File: src/rtl/clk_gen_controller.sv
// rtl/clk_gen_controller.sv - programmable clock generator with glitch-free half-period reload
// Optional feature macro: CLK_GEN_TICK_EN (enables the tick pulse on each clk_salida rise).
module clk_gen_controller #(
  parameter int CLK_FPGA_HZ  = 50000000,
  parameter int DIV_WIDTH    = 24,
  parameter int DEFAULT_FREQ = 10000
) (
  input  logic                 clk_FPGA,
  input  logic                 reset,
  input  logic                 run,
  input  logic                 cfg_req,
  input  logic [DIV_WIDTH-1:0] cfg_hp,
  output logic                 cfg_busy,
  output logic                 cfg_ack,
  output logic                 cfg_err,
  output logic                 clk_salida,
  output logic                 running,
  output logic                 tick
);

  localparam logic [DIV_WIDTH-1:0] DEFAULT_HP = DIV_WIDTH'((CLK_FPGA_HZ / DEFAULT_FREQ) / 2);
  localparam logic [DIV_WIDTH-1:0] ONE        = DIV_WIDTH'(1);

  typedef enum logic [1:0] {S_IDLE, S_RUN, S_STOPPING} state_t;

  state_t               state_q, state_d;
  logic [DIV_WIDTH-1:0] cnt_q, cnt_d;
  logic [DIV_WIDTH-1:0] hp_q, hp_d;
  logic [DIV_WIDTH-1:0] pend_q, pend_d;
  logic                 clk_q, clk_d;
  logic                 busy_q, busy_d;
  logic                 ack_q, ack_d;
  logic                 err_q, err_d;
  logic                 wrap;
  logic                 fall;

  // End of the current half period.
  assign wrap = (cnt_q == hp_q - ONE);

  // Next-state: divider FSM, then half-period reload handshake.
  always_comb begin
    state_d = state_q;
    cnt_d   = cnt_q;
    clk_d   = clk_q;
    hp_d    = hp_q;
    pend_d  = pend_q;
    busy_d  = busy_q;
    ack_d   = 1'b0;
    err_d   = 1'b0;
    fall    = 1'b0;

    case (state_q)
      S_IDLE: begin
        cnt_d = '0;
        clk_d = 1'b0;
        if (run) state_d = S_RUN;
      end
      S_RUN: begin
        if (!run && !clk_q) begin
          // Low phase: stopping here cannot shorten a high pulse.
          state_d = S_IDLE;
          cnt_d   = '0;
        end else begin
          if (wrap) begin
            cnt_d = '0;
            clk_d = ~clk_q;
            fall  = clk_q;
          end else begin
            cnt_d = cnt_q + ONE;
          end
          if (!run) state_d = fall ? S_IDLE : S_STOPPING;
        end
      end
      S_STOPPING: begin
        // Finish the high phase, then park low.
        if (wrap) begin
          cnt_d = '0;
          clk_d = ~clk_q;
          fall  = clk_q;
        end else begin
          cnt_d = cnt_q + ONE;
        end
        if (fall) state_d = S_IDLE;
      end
      default: begin
        state_d = S_IDLE;
        cnt_d   = '0;
        clk_d   = 1'b0;
      end
    endcase

    // A new half period only takes effect on a falling edge or while idle,
    // so no shortened pulse is ever produced.
    if (busy_q) begin
      if (fall || state_q == S_IDLE) begin
        hp_d   = pend_q;
        busy_d = 1'b0;
        ack_d  = 1'b1;
      end
    end else if (cfg_req) begin
      if (cfg_hp == '0) begin
        err_d = 1'b1;
      end else begin
        pend_d = cfg_hp;
        busy_d = 1'b1;
      end
    end
  end

  // State and datapath registers.
  always_ff @(posedge clk_FPGA or negedge reset) begin
    if (!reset) begin
      state_q <= S_IDLE;
      cnt_q   <= '0;
      hp_q    <= DEFAULT_HP;
      pend_q  <= '0;
      clk_q   <= 1'b0;
      busy_q  <= 1'b0;
      ack_q   <= 1'b0;
      err_q   <= 1'b0;
    end else begin
      state_q <= state_d;
      cnt_q   <= cnt_d;
      hp_q    <= hp_d;
      pend_q  <= pend_d;
      clk_q   <= clk_d;
      busy_q  <= busy_d;
      ack_q   <= ack_d;
      err_q   <= err_d;
    end
  end

  assign clk_salida = clk_q;
  assign running    = (state_q != S_IDLE);
  assign cfg_busy   = busy_q;
  assign cfg_ack    = ack_q;
  assign cfg_err    = err_q;

`ifdef CLK_GEN_TICK_EN
  logic tick_q;

  // Pulse registered on the same edge that raises clk_salida.
  always_ff @(posedge clk_FPGA or negedge reset) begin
    if (!reset) tick_q <= 1'b0;
    else        tick_q <= (state_q == S_RUN) && run && wrap && !clk_q;
  end

  assign tick = tick_q;
`else
  assign tick = 1'b0;
`endif

endmodule
File: config.mk
export PLATFORM = ihp-sg13g2
export DESIGN_NAME = clk_gen_controller
export DESIGN_NICKNAME = d
export VERILOG_FILES = /design/src/rtl/clk_gen_controller.sv
export SDC_FILE = /design/constraint.sdc
export NUM_CORES = 1
export LEC_CHECK = 0
export BUFFER_PORTS_ARGS = -buffer_cell sg13g2_buf_1
export CORE_AREA = 20 20 174 177
export CTS_CLUSTER_DIAMETER = 100
export DETAILED_ROUTE_END_ITERATION = 8
export DIE_AREA = 0 0 194 197
export SYNTH_ARGS = -nofsm -noshare
export SYNTH_HDL_FRONTEND = slang
export SYNTH_SLANG_ARGS = --single-unit
File: constraint.sdc
create_clock -name clk_FPGA -period 2 [get_ports clk_FPGA]
set_input_delay 0.2 -clock clk_FPGA [delete_from_list [all_inputs] [get_ports clk_FPGA]]
set_output_delay 0.2 -clock clk_FPGA [all_outputs]
set_load 0.005 [all_outputs]
[Word level (Yosys, flattened, before mapping)]
Cells that the tools add are included.
Word-level totals
  register bits: 78
  bits in latches: 0
  RAM bits: 0
  ROM bits: 0
  input port bits: 28
  output and inout port bits: 6
  logic and storage cells: 57
  memories kept: 0
Operators by class
  $add $sub $neg: 2
  $mul: 0
  divide/modulo/power cells: 0
  magnitude comparators: 0
  eq/ne operators: 7
  shifts and indexed selects: 0
  multiplexer cells: 27
  bitwise gates (word level): 3
  reductions and logical operators: 10
Operators with widths (count)
  $mux 24: 2
  $pmux 24 s2: 1
  $add 24x1->24 const B: 1
  $eq 24x24->1: 1
  $logic_not 24->1: 1
  $sub 24x1->24 const B: 1
  $mux 1: 16
  $mux 2: 5
  $ne 2x2->1 const B: 3
  $pmux 2 s3: 1
  $reduce_and 3->1: 2
  $pmux 1 s2: 2
  $ne 3x3->1 const B: 1
  $not 1->1: 3
  $eq 2x1->1 const B: 1
  $eq 2x2->1 const B: 1
  $logic_not 1->1: 2
  $logic_not 2->1: 1
  $reduce_and 2->1: 1
  $reduce_bool 2->1: 1
  $logic_and 1x1->1: 1
  $logic_or 1x1->1: 1

[Logic depth before layout (Yosys ltp)]
Gate-level depths: netlist (run 1).
  word-level depth: 10
  gate-level depth with buffers: 13
  depth with buffers taken out: 8

[Least setup slack after synthesis (run 1)]
OpenSTA, ideal clock, no wires.
  path type: reg-to-reg
  from: register hp_q[1]
  to: register hp_q[10]
  library setup time: 0.138 ns
  data arrival time: 1.787 ns
  data required time: 1.862 ns
  setup slack: 0.076 ns
  stages on the path, launching flop included: 14
  path buffers: 5
  period minus slack after synthesis: 1.924 ns
  path through: dfrbpq_1 > or2_1 > buf_4 > nor4_2 > and4_1 > buf_2 > mux2_1 > a22oi_1 > nand4_1 > buf_4 > a21o_1 > buf_4 > buf_8 > a221oi_1
On the way
  word-level cells in the longest chain between the ends: 9
  elaborated cells between the ends (all ways): 10
  those cells by class: add/sub (1); eq/ne (1); mux (6); reduce/logical (2)
Ends and longest elaborated chain
  from (decl): line 28  | logic [DIV_WIDTH-1:0] hp_q, hp_d;
  from (signal assigned): line 124  | hp_q <= hp_d;
  $sub 24x1->24 *: line 38  | assign wrap = (cnt_q == hp_q - ONE);
  $eq 24x24->1 *: line 38
  $mux 1 *: line 64, 76
  $mux 1: line 59  | if (!run && !clk_q) begin
  $mux 1: line 52  | case (state_q)
  $mux 1: line 59
  $pmux 1 s2 *: line 52
  $logic_or 1x1->1 *: line 95  | if (fall || state_q == S_IDLE) begin
  $reduce_and 2->1 (no line) *
Mark *: on every way between the ends. The rest lies on a longest branch, timed or not. The select of a mux whose other input is x is not followed.
A chain may end at the register's enable or synchronous reset.

[Final worst setup path (run 1)]
  from: register hp_q[8]
  to: register hp_q[8]
Same word-level chain as after synthesis.

==> summary.md, run 1 <==
| Metric | Value |
|---|---|
| Initial core utilization | `36.84%` |
| Critical path endpoint category | `flip-flop` |
| Final Cycle Share | `a little under 100%` |
| Die width | `194 um` |
| Yosys warning count | `1` |
| Crit start category | `flip-flop` |
| Die area | `38,220 um2` |
| Most common cell after layout, fill and taps aside | `buf_1` |
| Fraction of layout cells with a size suffix above 1 | `8.065%` |
| Number of I/O pins | `34` |
| Mapped cell area | `approximately 8600 um2` |
| First-pass GRT wire length | `between 20 and 25 mm` |
| DRC Markers | `0` |
| Multiplexer area fraction after synthesis | `6.363%` |
| R2R cell count | `9` |
| Hold buffer count at CTS | `0` |
| Final worst slack | `between 70 and 80 ps` |
| Area growth, synth to finish | `15.40%` |
| CTS max path bufs | `2` |
| Syn Nets | `around 570` |
| Compound-gate portion of the synthesized area | `10.56%` |
| Vias post-DR | `3,938` |
| Syn_area_per_cell | `15.81 um2` |
| PD cells | `534.8 nW/um2` |
| Crit path time final | `1922 ps` |
| Max_cap viols | `0` |
| Most frequent cells in the layout | `buf_1, nor2_1, dfrbpq_1` |
| Placed cell area | `a little under 9000 um2` |
| RePlAce Congestion | `~0.52` |
| DR iter-0 viols | `150` |
| Post-Route Skew | `3.807 ps` |
| Vias in the first global route | `4,079` |
| Clock transition at path regs | `30 ps` |
| Register area share after synthesis | `44.67%` |
| Crit-path cells | `nor2b_1, and3_2, and4_2, mux2_1, a22oi_1, nand4_1, a21o_2, buf_4, a221oi_1` |
| Status | `finished with violations` |
| Leakage | `885.7 nW` |
| CTS root buffer | `buf_8` |
| Placement Setup Slack | `-85.21 ps` |
| Pins over their fanout limit | `1` |
| Fin area | `9872 um2` |
| Worst hold path class | `input pin to flip-flop` |
| Die Ht | `197 um` |
| Global route overflow | `0` |
| Largest net degree at the start of global routing | `17` |
| R2r endpoint | `hp_q[8]$_DFFE_PN1P_` |
| Nets | `around 650` |
| Antenna viol nets, final | `0` |
| Final Hold Fails | `0` |
| Slew at the pin with the worst max-slew slack | `291.6 ps` |
| Initial antenna violation count | `0` |
| CTS Buf Count | `17` |
| Hold path depth | `3` |
| Clock Sinks | `just under 80` |
| Pins over their slew limit | `0` |
| Worst stage delay on the critical path | `between 200 and 250 ps` |
| Avg WL per Cell | `around 24 um` |
| Largest family of logic cells by synthesized area | `simple AND/OR/NAND/NOR gates` |
| CTS H-tree depth | `4` |
| Final wirelength | `between 15 and 20 mm` |
| Clock latency on the worst-skew pair | `approximately 290 ps` |
| XOR/XNOR Fraction of Synth Area | `around 7%` |
| Critical-path top delay cell | `and3_2` |
| Row count | `40` |
| Port bufs | `32` |
| Core area | `23,220 um2` |
| Slew HR | `88.37%` |
| RSZ-0062 raised after global routing | `yes` |
| Setup CP Type | `flip-flop to flip-flop` |
| All-Layer GR Usage | `under 10%` |
| Cell variety after synth | `34` |
| R2R Setup Slk | `80 ps` |
| Synth Register Bits | `78` |
| Antenna cells | `0` |
| WP data arrival | `2070 ps` |
| Tap cell count | `0` |
| CTS tree | `built` |
| Setup-violating endpoint count in the final report | `0` |
| Drt first pass iters | `4` |
| F_max | `0.5202 GHz` |
| Hpwl dp | `11.78 mm` |
| Hold path start | `run` |
| Simple-Gate Fraction of Synth Area | `roughly a quarter` |
| Failing checks | `fanout limit` |
| Vias/cell | `6.352` |
| Peak VDD IR | `a little under 9000 uV` |
| Post-synthesis cell count | `541` |
| Hold path endpoint | `state_q[0]$_DFFE_PN0P_` |
| CP Max Fanout | `8` |
| Worst r2r src | `hp_q[8]$_DFFE_PN1P_` |
| Worst EP required | `2150 ps` |
## repair_timing
action | CTS | global route
setup buffers | 4 | 4
endpoints found under the setup margin | 49 | 49
pin swaps | 1 | 19
hold endpoints to repair | 0 | 0
gates resized for setup | 3 | 22
## synthesized netlist by cell type
master / instances / area (um2)
nor2_1: 87 / 631.4
dfrbpq_1: 78 / 3821
nand2_1: 52 / 377.4
buf_1: 35 / 254.0
mux2_1: 30 / 544.3
a21oi_1: 28 / 254.0
a221oi_1: 26 / 377.4
nand3_1: 24 / 217.7
xnor2_1: 23 / 333.8
xor2_1: 18 / 261.3
nor2b_1: 17 / 154.2
inv_1: 14 / 76.20
nor4_1: 14 / 152.4
o21ai_1: 14 / 127.0
nand3b_1: 9 / 114.3
nand4_1: 9 / 97.98
and3_1: 8 / 101.6
nand2b_1: 7 / 63.50
nor3_1: 7 / 63.50
a21o_1: 6 / 76.20
a22oi_1: 5 / 54.24
and2_1: 4 / 36.29
buf_2: 4 / 36.29
buf_4: 4 / 58.06
or3_1: 3 / 38.10
or4_1: 3 / 43.55
and4_1: 2 / 29.03
buf_8: 2 / 47.17
nor4_2: 2 / 43.55
or2_1: 2 / 18.14
a21oi_2: 1 / 14.52
and3_2: 1 / 12.70
nor3_2: 1 / 16.33
tielo: 1 / 7.258
## worst max-delay path by stage
stage	from	to	slack [ps]	cells past startpoint
2_1_floorplan	hp_q[1]$_DFFE_PN0P_	hp_q[10]$_DFFE_PN0P_	80	13
3_3_place_gp	hp_q[3]$_DFFE_PN0P_	hp_q[10]$_DFFE_PN0P_	-30	10
3_5_place_dp	hp_q[3]$_DFFE_PN0P_	hp_q[17]$_DFFE_PN0P_	-90	10
4_1_cts	hp_q[5]$_DFFE_PN0P_	clk_salida$_DFFE_PN0P_	0.5	12
5_1_grt	hp_q[0]$_DFFE_PN0P_	cfg_ack$_DFF_PN0_	-50	12
6_report	hp_q[8]$_DFFE_PN1P_	hp_q[8]$_DFFE_PN1P_	80	9
## per-stage QoR
stage / utilization [%] / cells / power (mW) / hold WS (ps) / TNS [ps]
3_5_place_dp: 38.42 / 595 / 3.564 / 310.3 / -2001
4_1_cts: 41.88 / 618 / 5.300 / 65.86 / 0
2_1_floorplan: - / 541 / 3.281 / 292.1 / 0
6_report: 42.51 / 620 / 5.280 / 78.75 / 0
3_3_place_gp: 38.42 / 595 / 3.538 / 310.4 / -265.8
5_1_grt: 42.51 / 620 / 5.506 / 71.12 / -659.9
## power breakdown
| part | switching, mW | total, mW | internal, mW |
|---|---|---|---|
| combinational | 0.458 | 0.881 | 0.423 |
| clock | 0.510 | 1.71 | 1.20 |
| sequential | 0.160 | 2.69 | 2.53 |
## logic make-up after synthesis
family          count (synthesis)
compound gates                 80
xor+xnor                       41
buf+inv                        59
flops                          78
mux                            30
other cells                     1
simple gates                  252
## worst max-delay path, delay by kind of cell, from the launching register on
kind	cells	cell delay (ps)
mux	1	190
simple gates	4	860
flops	1	170
compound gates	3	450
buf+inv	1	110
## state kept, by name, summed over array words and instances, names as in the netlist
register and cells:
cnt_q 24, hp_q 24, pend_q 24, state_q 2, cfg_ack 1, cfg_busy 1, cfg_err 1, clk_salida 1
## routing by layer
metal	wire, um	part of all wire, %	GRT usage [%]
Metal2	7895	52	13.52
Metal3	6761	45	8.938
Metal4	468	3.1	0
Metal5	0	0	0
## area by class of cell
cell class	instances	area (um2)
Clock buffer	17	749.3
Clock inverter	2	10.89
Fill cell	1422	13350
Inverter	14	76.20
Multi-Input combinational cell	403	4338
Sequential cell	78	3821
Tie cell	1	7.258
Timing Repair Buffer	105	869.1
(Power assumes the default switching activity.)
==> inputs of run 2 (changes only) <==
--- a/config.mk
+++ b/config.mk
@@ -5,11 +5,12 @@
 export SDC_FILE = /design/constraint.sdc
 export NUM_CORES = 1
 export LEC_CHECK = 0
+export ABC_AREA = 1
 export BUFFER_PORTS_ARGS = -buffer_cell sg13g2_buf_1
-export CORE_AREA = 20 20 174 177
+export CORE_AREA = 20 20 166 169
 export CTS_CLUSTER_DIAMETER = 100
 export DETAILED_ROUTE_END_ITERATION = 8
-export DIE_AREA = 0 0 194 197
+export DIE_AREA = 0 0 186 189
 export SYNTH_ARGS = -nofsm -noshare
 export SYNTH_HDL_FRONTEND = slang
 export SYNTH_SLANG_ARGS = --single-unit
==> summary.md, run 2 <==
| Metric | Value |
|---|---|
| Status | `finished with violations` |
| Failing checks | `fanout limit, setup timing` |
| Most frequent cells in the layout | `buf_1, nand2_1, dfrbpq_1` |
| Pins over their fanout limit | `1` |
| Hpwl dp | `9.310 mm` |
| Worst EP required | `2170 ps` |
| WP data arrival | `2760 ps` |
| Final wirelength | `12.37 mm` |
| WL Metal4 | `176 um` |
| Drt first pass iters | `4` |
| Largest regs | `cnt_q x24, hp_q x24, pend_q x24` |
| Worst stage delay on the critical path | `180 ps` |
| CTS max path bufs | `2` |
| Critical path buffers and inverters | `3` |
| Finished Core Util | `between 40% and 50%` |
| Slew HR | `85.71%` |
| Vias/cell | `between 5 and 6` |
| Crit start category | `flip-flop` |
| Total power | `approximately 5.7 mW` |
| Top delay family on crit path | `simple AND/OR/NAND/NOR gates` |
| Fraction of layout cells with a size suffix above 1 | `between 20% and 30%` |
| Initial core utilization | `37.18%` |
| Largest net degree at the start of global routing | `17` |
| Final worst slack | `-585.5 ps` |
| Non-Filler Instances | `675` |
| Placed cells | `632` |
| CP Max Fanout | `8` |
| Synth area leaders | `dfrbpq_1, nand2_1, nand2_2, inv_1, nand4_1` |
| Pins over their slew limit | `0` |
| Initial antenna violation count | `0` |
| Critical-path top delay cell | `dfrbpq_2` |
| CTS Buf Count | `17` |
| WL Metal3 | `4.966 mm` |
| F_max | `0.3868 GHz` |
| PD cells | `573.4 nW/um2` |
| Most common cell after layout, fill and taps aside | `buf_1` |
| Worst hold path class | `input pin to flip-flop` |
| CTS tree | `built` |
| All-Layer GR Usage | `a little over 5%` |
| Cell variety after synth | `27` |
| Yosys warning count | `1` |
| Peak VDD IR | `7802 uV` |
| Vias in the first global route | `3,542` |
| Leakage | `roughly 750 nW` |
| Global route overflow | `0` |
| Setup CP Type | `flip-flop to flip-flop` |
| RePlAce Congestion | `around 0.53` |
| Clock transition at path regs | `around 30 ps` |
| Row count | `38` |
| Crit path time final | `between 2000 and 3000 ps` |
| Setup-violating endpoint count in the final report | `52` |
| Core area | `20,890 um2` |
| Nets | `691` |
| Post-Route Skew | `2.841 ps` |
| CTS H-tree depth | `4` |
| Area growth, synth to finish | `28.73%` |
| Placement Setup Slack | `-769.4 ps` |
| Crit-path cells | `nor2_2, nand4_1, nor3_2, nand4_1, nor3_2, buf_1, nand4_1, nor3_2, nand4_1, nor2_2, nand2_1, nand2_1, xnor2_1, nor2b_1, nand3_1, nand2_2, nand3_1, buf_4, buf_8, nand2_2, nand2_2` |
| Metal2 wire length | `7.214 mm` |
| Fin area | `9999 um2` |
| First-pass GRT wire length | `between 20 and 25 mm` |
| Fillers | `1,213` |
| Avg WL per Cell | `roughly 18 um` |
| Crit path top cell by count | `nand4_1` |
| Antenna viol nets, final | `0` |
| Vias post-DR | `3,511` |
| Clock Sinks | `78` |
| Post-synthesis cell count | `519` |
| Die width | `186 um` |
| RSZ-0062 raised after global routing | `yes` |
| Port bufs | `32` |
| Synth Flop Type | `dfrbpq_1` |
| DR iter-0 viols | `approximately 150` |
| Die Ht | `189 um` |
| Syn_area_per_cell | `about 15 um2` |
| Die area | `between 30,000 and 40,000 um2` |
| CTS root buffer | `buf_8` |
| Placed cell area | `8673 um2` |
| Top-count cell post-synth | `nand2_1` |
| Antenna cells | `0` |
| Final Cycle Share | `129.3%` |
| Dominant cell type by area after synthesis | `dfrbpq_1` |
| Max_cap viols | `0` |
| Top-area cell type share of the netlist area | `49.19%` |
| Commonest cells in the netlist | `nand2_1, dfrbpq_1, inv_1` |
| Mapped cell area | `7767 um2` |
| Syn Nets | `547` |
| Tap cell count | `0` |
| Synth Register Bits | `just under 80` |
| Critical path endpoint category | `flip-flop` |
| Register area share after synthesis | `49.19%` |
| DRC Markers | `0` |
| Final Hold Fails | `0` |
| Slew at the pin with the worst max-slew slack | `approximately 360 ps` |
| Clock latency on the worst-skew pair | `290 ps` |
| Number of I/O pins | `34` |
==> run 2: final timing paths <==
check,start,to,slack [ps],depth (start not counted)
min,cfg_req,cfg_err$_DFF_PN0_,70,3
max in group asynchronous,reset,pend_q[11]$_DFFE_PN0P_,1270,3
min in group asynchronous,reset,cnt_q[1]$_DFF_PN0_,280,1
max,hp_q[1]$_DFFE_PN0P_,hp_q[1]$_DFFE_PN0P_,-590,21
max reg2reg,hp_q[1]$_DFFE_PN0P_,hp_q[1]$_DFFE_PN0P_,-590,21
min reg2reg,pend_q[12]$_DFFE_PN0P_,pend_q[12]$_DFFE_PN0P_,290,2
==> run 2: cell type report <==
| type | count | area, um2 | share of cell area, % |
|---|---|---|---|
| clock inverters | 2 | 10.89 | 0.1089 |
| flip-flops and latches | 78 | 3825 | 38.25 |
| clock buffers | 29 | 836.4 | 8.365 |
| multi-input cells | 341 | 3476 | 34.77 |
| tie cells | 1 | 7.258 | 0.07258 |
| repair buffers | 147 | 1412 | 14.12 |
| inverters | 77 | 431.8 | 4.319 |
==> run 2: report_power, final <==
part	switching [mW]	internal, mW	total (mW)
clock network	0.510	1.27	1.78
logic	0.592	0.570	1.16
registers	0.164	2.63	2.80
total	1.27	4.47	5.73
==> run 2: what timing repair did <==
action / CTS / global route
pin swaps: 7 / 10
resized for setup: 51 / 7
setup endpoints to repair: 52 / 52
hold buffers: 0 / 0
setup buffers: 13 / 3
==> run 2: kinds of logic after synthesis <==
| group | count (synthesis) | synth area share, % |
|---|---|---|
| mux | 8 | 1.869 |
| flops | 78 | 49.19 |
| simple gates | 292 | 33.47 |
| compound gates | 20 | 2.336 |
| other cells | 1 | 0.09344 |
| buf+inv | 99 | 9.110 |
| xor+xnor | 21 | 3.924 |
==> run 2: per-layer routing <==
layer | share of wire [%] | global-route usage [%] | vias to the layer above
Metal5 | 0.14 | 0 | -
Metal4 | 1.4 | 0 | 2
Metal3 | 40 | 7.610 | 32
Metal2 | 58 | 13.19 | 1462
Metal1 | - | - | 2015
==> run 2: worst register-to-register path, stage delays in order (launching register included) <==
cell and delay, ps:
dfrbpq_2 180, nor2_2 60, nand4_1 140, nor3_2 110, nand4_1 170, nor3_2 140, buf_1 100, nand4_1 130
nor3_2 110, nand4_1 180, nor2_2 100, nand2_1 90, nand2_1 70, xnor2_1 90, nor2b_1 140, nand3_1 150
nand2_2 70, nand3_1 110, buf_4 130, buf_8 90, nand2_2 40, nand2_2 50
==> run 2: through the flow <==
stage	hold WS [ps]	setup TNS (ps)
after floorplan	261.5	-14890
after global placement	275.1	-16260
after detailed placement	282.0	-23790
after CTS	54.69	-19320
after global routing	48.89	-38720
final	70.80	-26010
==> inputs of run 3 (changes only) <==
--- a/config.mk
+++ b/config.mk
@@ -11,6 +11,8 @@
 export CTS_CLUSTER_DIAMETER = 100
 export DETAILED_ROUTE_END_ITERATION = 8
 export DIE_AREA = 0 0 186 189
+export PLACE_DENSITY = 0.61
 export SYNTH_ARGS = -nofsm -noshare
 export SYNTH_HDL_FRONTEND = slang
 export SYNTH_SLANG_ARGS = --single-unit
+export TNS_END_PERCENT = 10
==> constraint.sdc (replaced) <==
create_clock -name clk_FPGA -period 2 [get_ports clk_FPGA]
set_input_delay 0.2 -clock clk_FPGA [delete_from_list [all_inputs] [get_ports clk_FPGA]]
set_output_delay 0.2 -clock clk_FPGA [all_outputs]
set_load 0.05 [all_outputs]
==> summary.md, run 3 (synthesized netlist as in run 2, its figures left out) <==
| Metric | Value |
|---|---|
| Fin area | `9546 um2` |
| Drt first pass iters | `4` |
| Fin Hold WS | `around 73 ps` |
| Die Ht | `189 um` |
| Global route overflow | `0` |
| Placement Setup Slack | `-411.3 ps` |
| Sequential Power Share | `between 40 and 50%` |
| CTS tree | `built` |
| Worst r2r src | `hp_q[1]$_DFFE_PN0P_` |
| Top delay family on crit path | `simple AND/OR/NAND/NOR gates` |
| Final Cycle Share | `121.4%` |
| Placed cells | `roughly 630` |
| Hold path endpoint | `cfg_err$_DFF_PN0_` |
| Initial antenna violation count | `0` |
| First-pass GRT wire length | `19.78 mm` |
| Tap cell count | `0` |
| Area occupied by multi-input gates | `about 3300 um2` |
| Worst stage delay on the critical path | `around 180 ps` |
| Failing checks | `fanout limit, setup timing` |
| Number of I/O pins | `34` |
| Crit-path cells | `nor2_2, nand4_1, nor3_2, nand4_1, nor3_2, nand4_1, nor3_2, nand4_1, nor2_2, nand2_1, nand2_1, xnor2_1, nor2b_1, nand3_1, nand2_2, buf_8, buf_8, nand4_1, nand2_2` |
| Initial core utilization | `approximately 37%` |
| Clock Sinks | `78` |
| Status | `finished with violations` |
| Clock latency on the worst-skew pair | `300 ps` |
| Vias post-DR | `about 3.4k` |
| Hold path start | `cfg_req` |
| Core area | `20,890 um2` |
| Crit path top cell by count | `nand4_1` |
| Critical-path top delay cell | `dfrbpq_2` |
| Flip-flop and latch area | `3825 um2` |
| Peak VDD IR | `between 10,000 and 15,000 uV` |
| Final wirelength | `approximately 12 mm` |
| Critical path buffers and inverters | `2` |
| Slew HR | `90.61%` |
| PD cells | `595.7 nW/um2` |
| Placed cell area | `8568 um2` |
| Worst EP required | `2170 ps` |
| Crit path time final | `2427 ps` |
| Power share of the combinational group | `between 10% and 20%` |
| P_sw | `1.275 mW` |
| CTS max path bufs | `2` |
| Clock transition at path regs | `30 ps` |
| Vias in the first global route | `roughly 3.5k` |
| F_max | `0.4120 GHz` |
| Die width | `186 um` |
| Fillers | `about 1.3k` |
| Internal power | `4.411 mW` |
| Nets | `between 600 and 700` |
| Largest net degree at the start of global routing | `17` |
| CTS Buf Count | `17` |
| Pins over their fanout limit | `1` |
| Area growth, synth to finish | `22.89%` |
| RSZ-0062 raised after global routing | `yes` |
| Avg WL per Cell | `17.49 um` |
| All-Layer GR Usage | `under 10%` |
| CP Max Fanout | `8` |
| Clock share of power | `approximately 31%` |
| R2r endpoint | `hp_q[0]$_DFFE_PN0P_` |
| Vias/cell | `5.139` |
| RePlAce Congestion | `between 0.5 and 0.6` |
| Slew at the pin with the worst max-slew slack | `235.4 ps` |
| Die area | `35,150 um2` |
| Post-Route Skew | `approximately 13 ps` |
| Crit start category | `flip-flop` |
| Worst hold path class | `input pin to flip-flop` |
| Port bufs | `32` |
| Switching portion of total power | `22.42%` |
| Leakage | `756.9 nW` |
| Most frequent cells in the layout | `buf_1, nand2_1, dfrbpq_1` |
| Antenna viol nets, final | `0` |
| Most common cell after layout, fill and taps aside | `buf_1` |
| DRC Markers | `0` |
| CTS H-tree depth | `4` |
| CTS root buffer | `buf_8` |
| Antenna cells | `0` |
| Fraction of layout cells with a size suffix above 1 | `18.11%` |
| DR iter-0 viols | `137` |
| Setup CP Type | `flip-flop to flip-flop` |
| Largest regs | `cnt_q x24, hp_q x24, pend_q x24` |
| Final worst slack | `-427.1 ps` |
| Final Hold Fails | `0` |
| Pins over their slew limit | `0` |
| Max_cap viols | `0` |
| Row count | `38` |
| Hold path depth | `3` |
| R2R cell count | `19` |
| Non-Filler Instances | `668` |
| R2R Setup Slk | `-430 ps` |
| Hpwl dp | `slightly above 9 mm` |
| WP data arrival | `2600 ps` |
| Setup-violating endpoint count in the final report | `52` |
| Critical path endpoint category | `flip-flop` |
| Total power | `roughly 5.7 mW` |
## run 3: how the worst max path moves through the flow
| stage | from | endpoint | cells past startpoint |
|---|---|---|---|
| after detailed placement | hp_q[1]$_DFFE_PN0P_ | hp_q[20]$_DFFE_PN0P_ | 25 |
| after floorplan | hp_q[1]$_DFFE_PN0P_ | hp_q[10]$_DFFE_PN0P_ | 21 |
| final | hp_q[1]$_DFFE_PN0P_ | hp_q[0]$_DFFE_PN0P_ | 19 |
| after global routing | hp_q[1]$_DFFE_PN0P_ | hp_q[0]$_DFFE_PN0P_ | 26 |
| after CTS | hp_q[1]$_DFFE_PN0P_ | hp_q[21]$_DFFE_PN0P_ | 19 |
| after global placement | hp_q[1]$_DFFE_PN0P_ | hp_q[17]$_DFFE_PN0P_ | 25 |
## run 3: power by group through the flow
stage / clock network, mW / registers (mW) / logic [mW]
finish: 1.78 / 2.80 / 1.10
CTS: 1.82 / 2.81 / 1.08
detailed placement: 0 / 2.82 / 1.05
floorplan: 0 / 2.82 / 0.749
global placement: 0 / 2.82 / 1.02
global route: 1.88 / 2.84 / 1.25
## run 3: per-layer routing
layer / up-vias / wire length (um) / track usage (%)
Metal5: - / 0 / 0
Metal4: 0 / 86 / 0
Metal3: 24 / 4893 / 7.630
Metal2: 1413 / 6700 / 12.04
Metal1: 1996 / - / -
## run 3: final cells by class
type                            instances  area share [%]
Timing Repair Buffer                  140           11.88
Inverter                               77           4.467
Clock buffer                           29           8.763
Clock inverter                          2          0.1140
Tie cell                                1         0.07603
Multi-Input combinational cell        341           34.63
Sequential cell                        78           40.07
## run 3: tightest hold or removal path: stages
cell	delay, ps
buf_1	60
inv_1	40
nor3_1	30
## run 3: timing repair
item	in CTS	in global routing
hold buffers	0	0
pin swaps	2	13
resized for setup	7	13
hold endpoints to repair	0	0
setup buffers	5	2
cloned	0	0
endpoints found under the setup margin	52	52
## run 3: per-stage QoR
stage / utilization (%) / setup TNS [ps]
2_1_floorplan: - / -15400
3_3_place_gp: 41.01 / -15300
3_5_place_dp: 41.01 / -17740
4_1_cts: 45.38 / -17710
5_1_grt: 45.69 / -33410
6_report: 45.69 / -17740
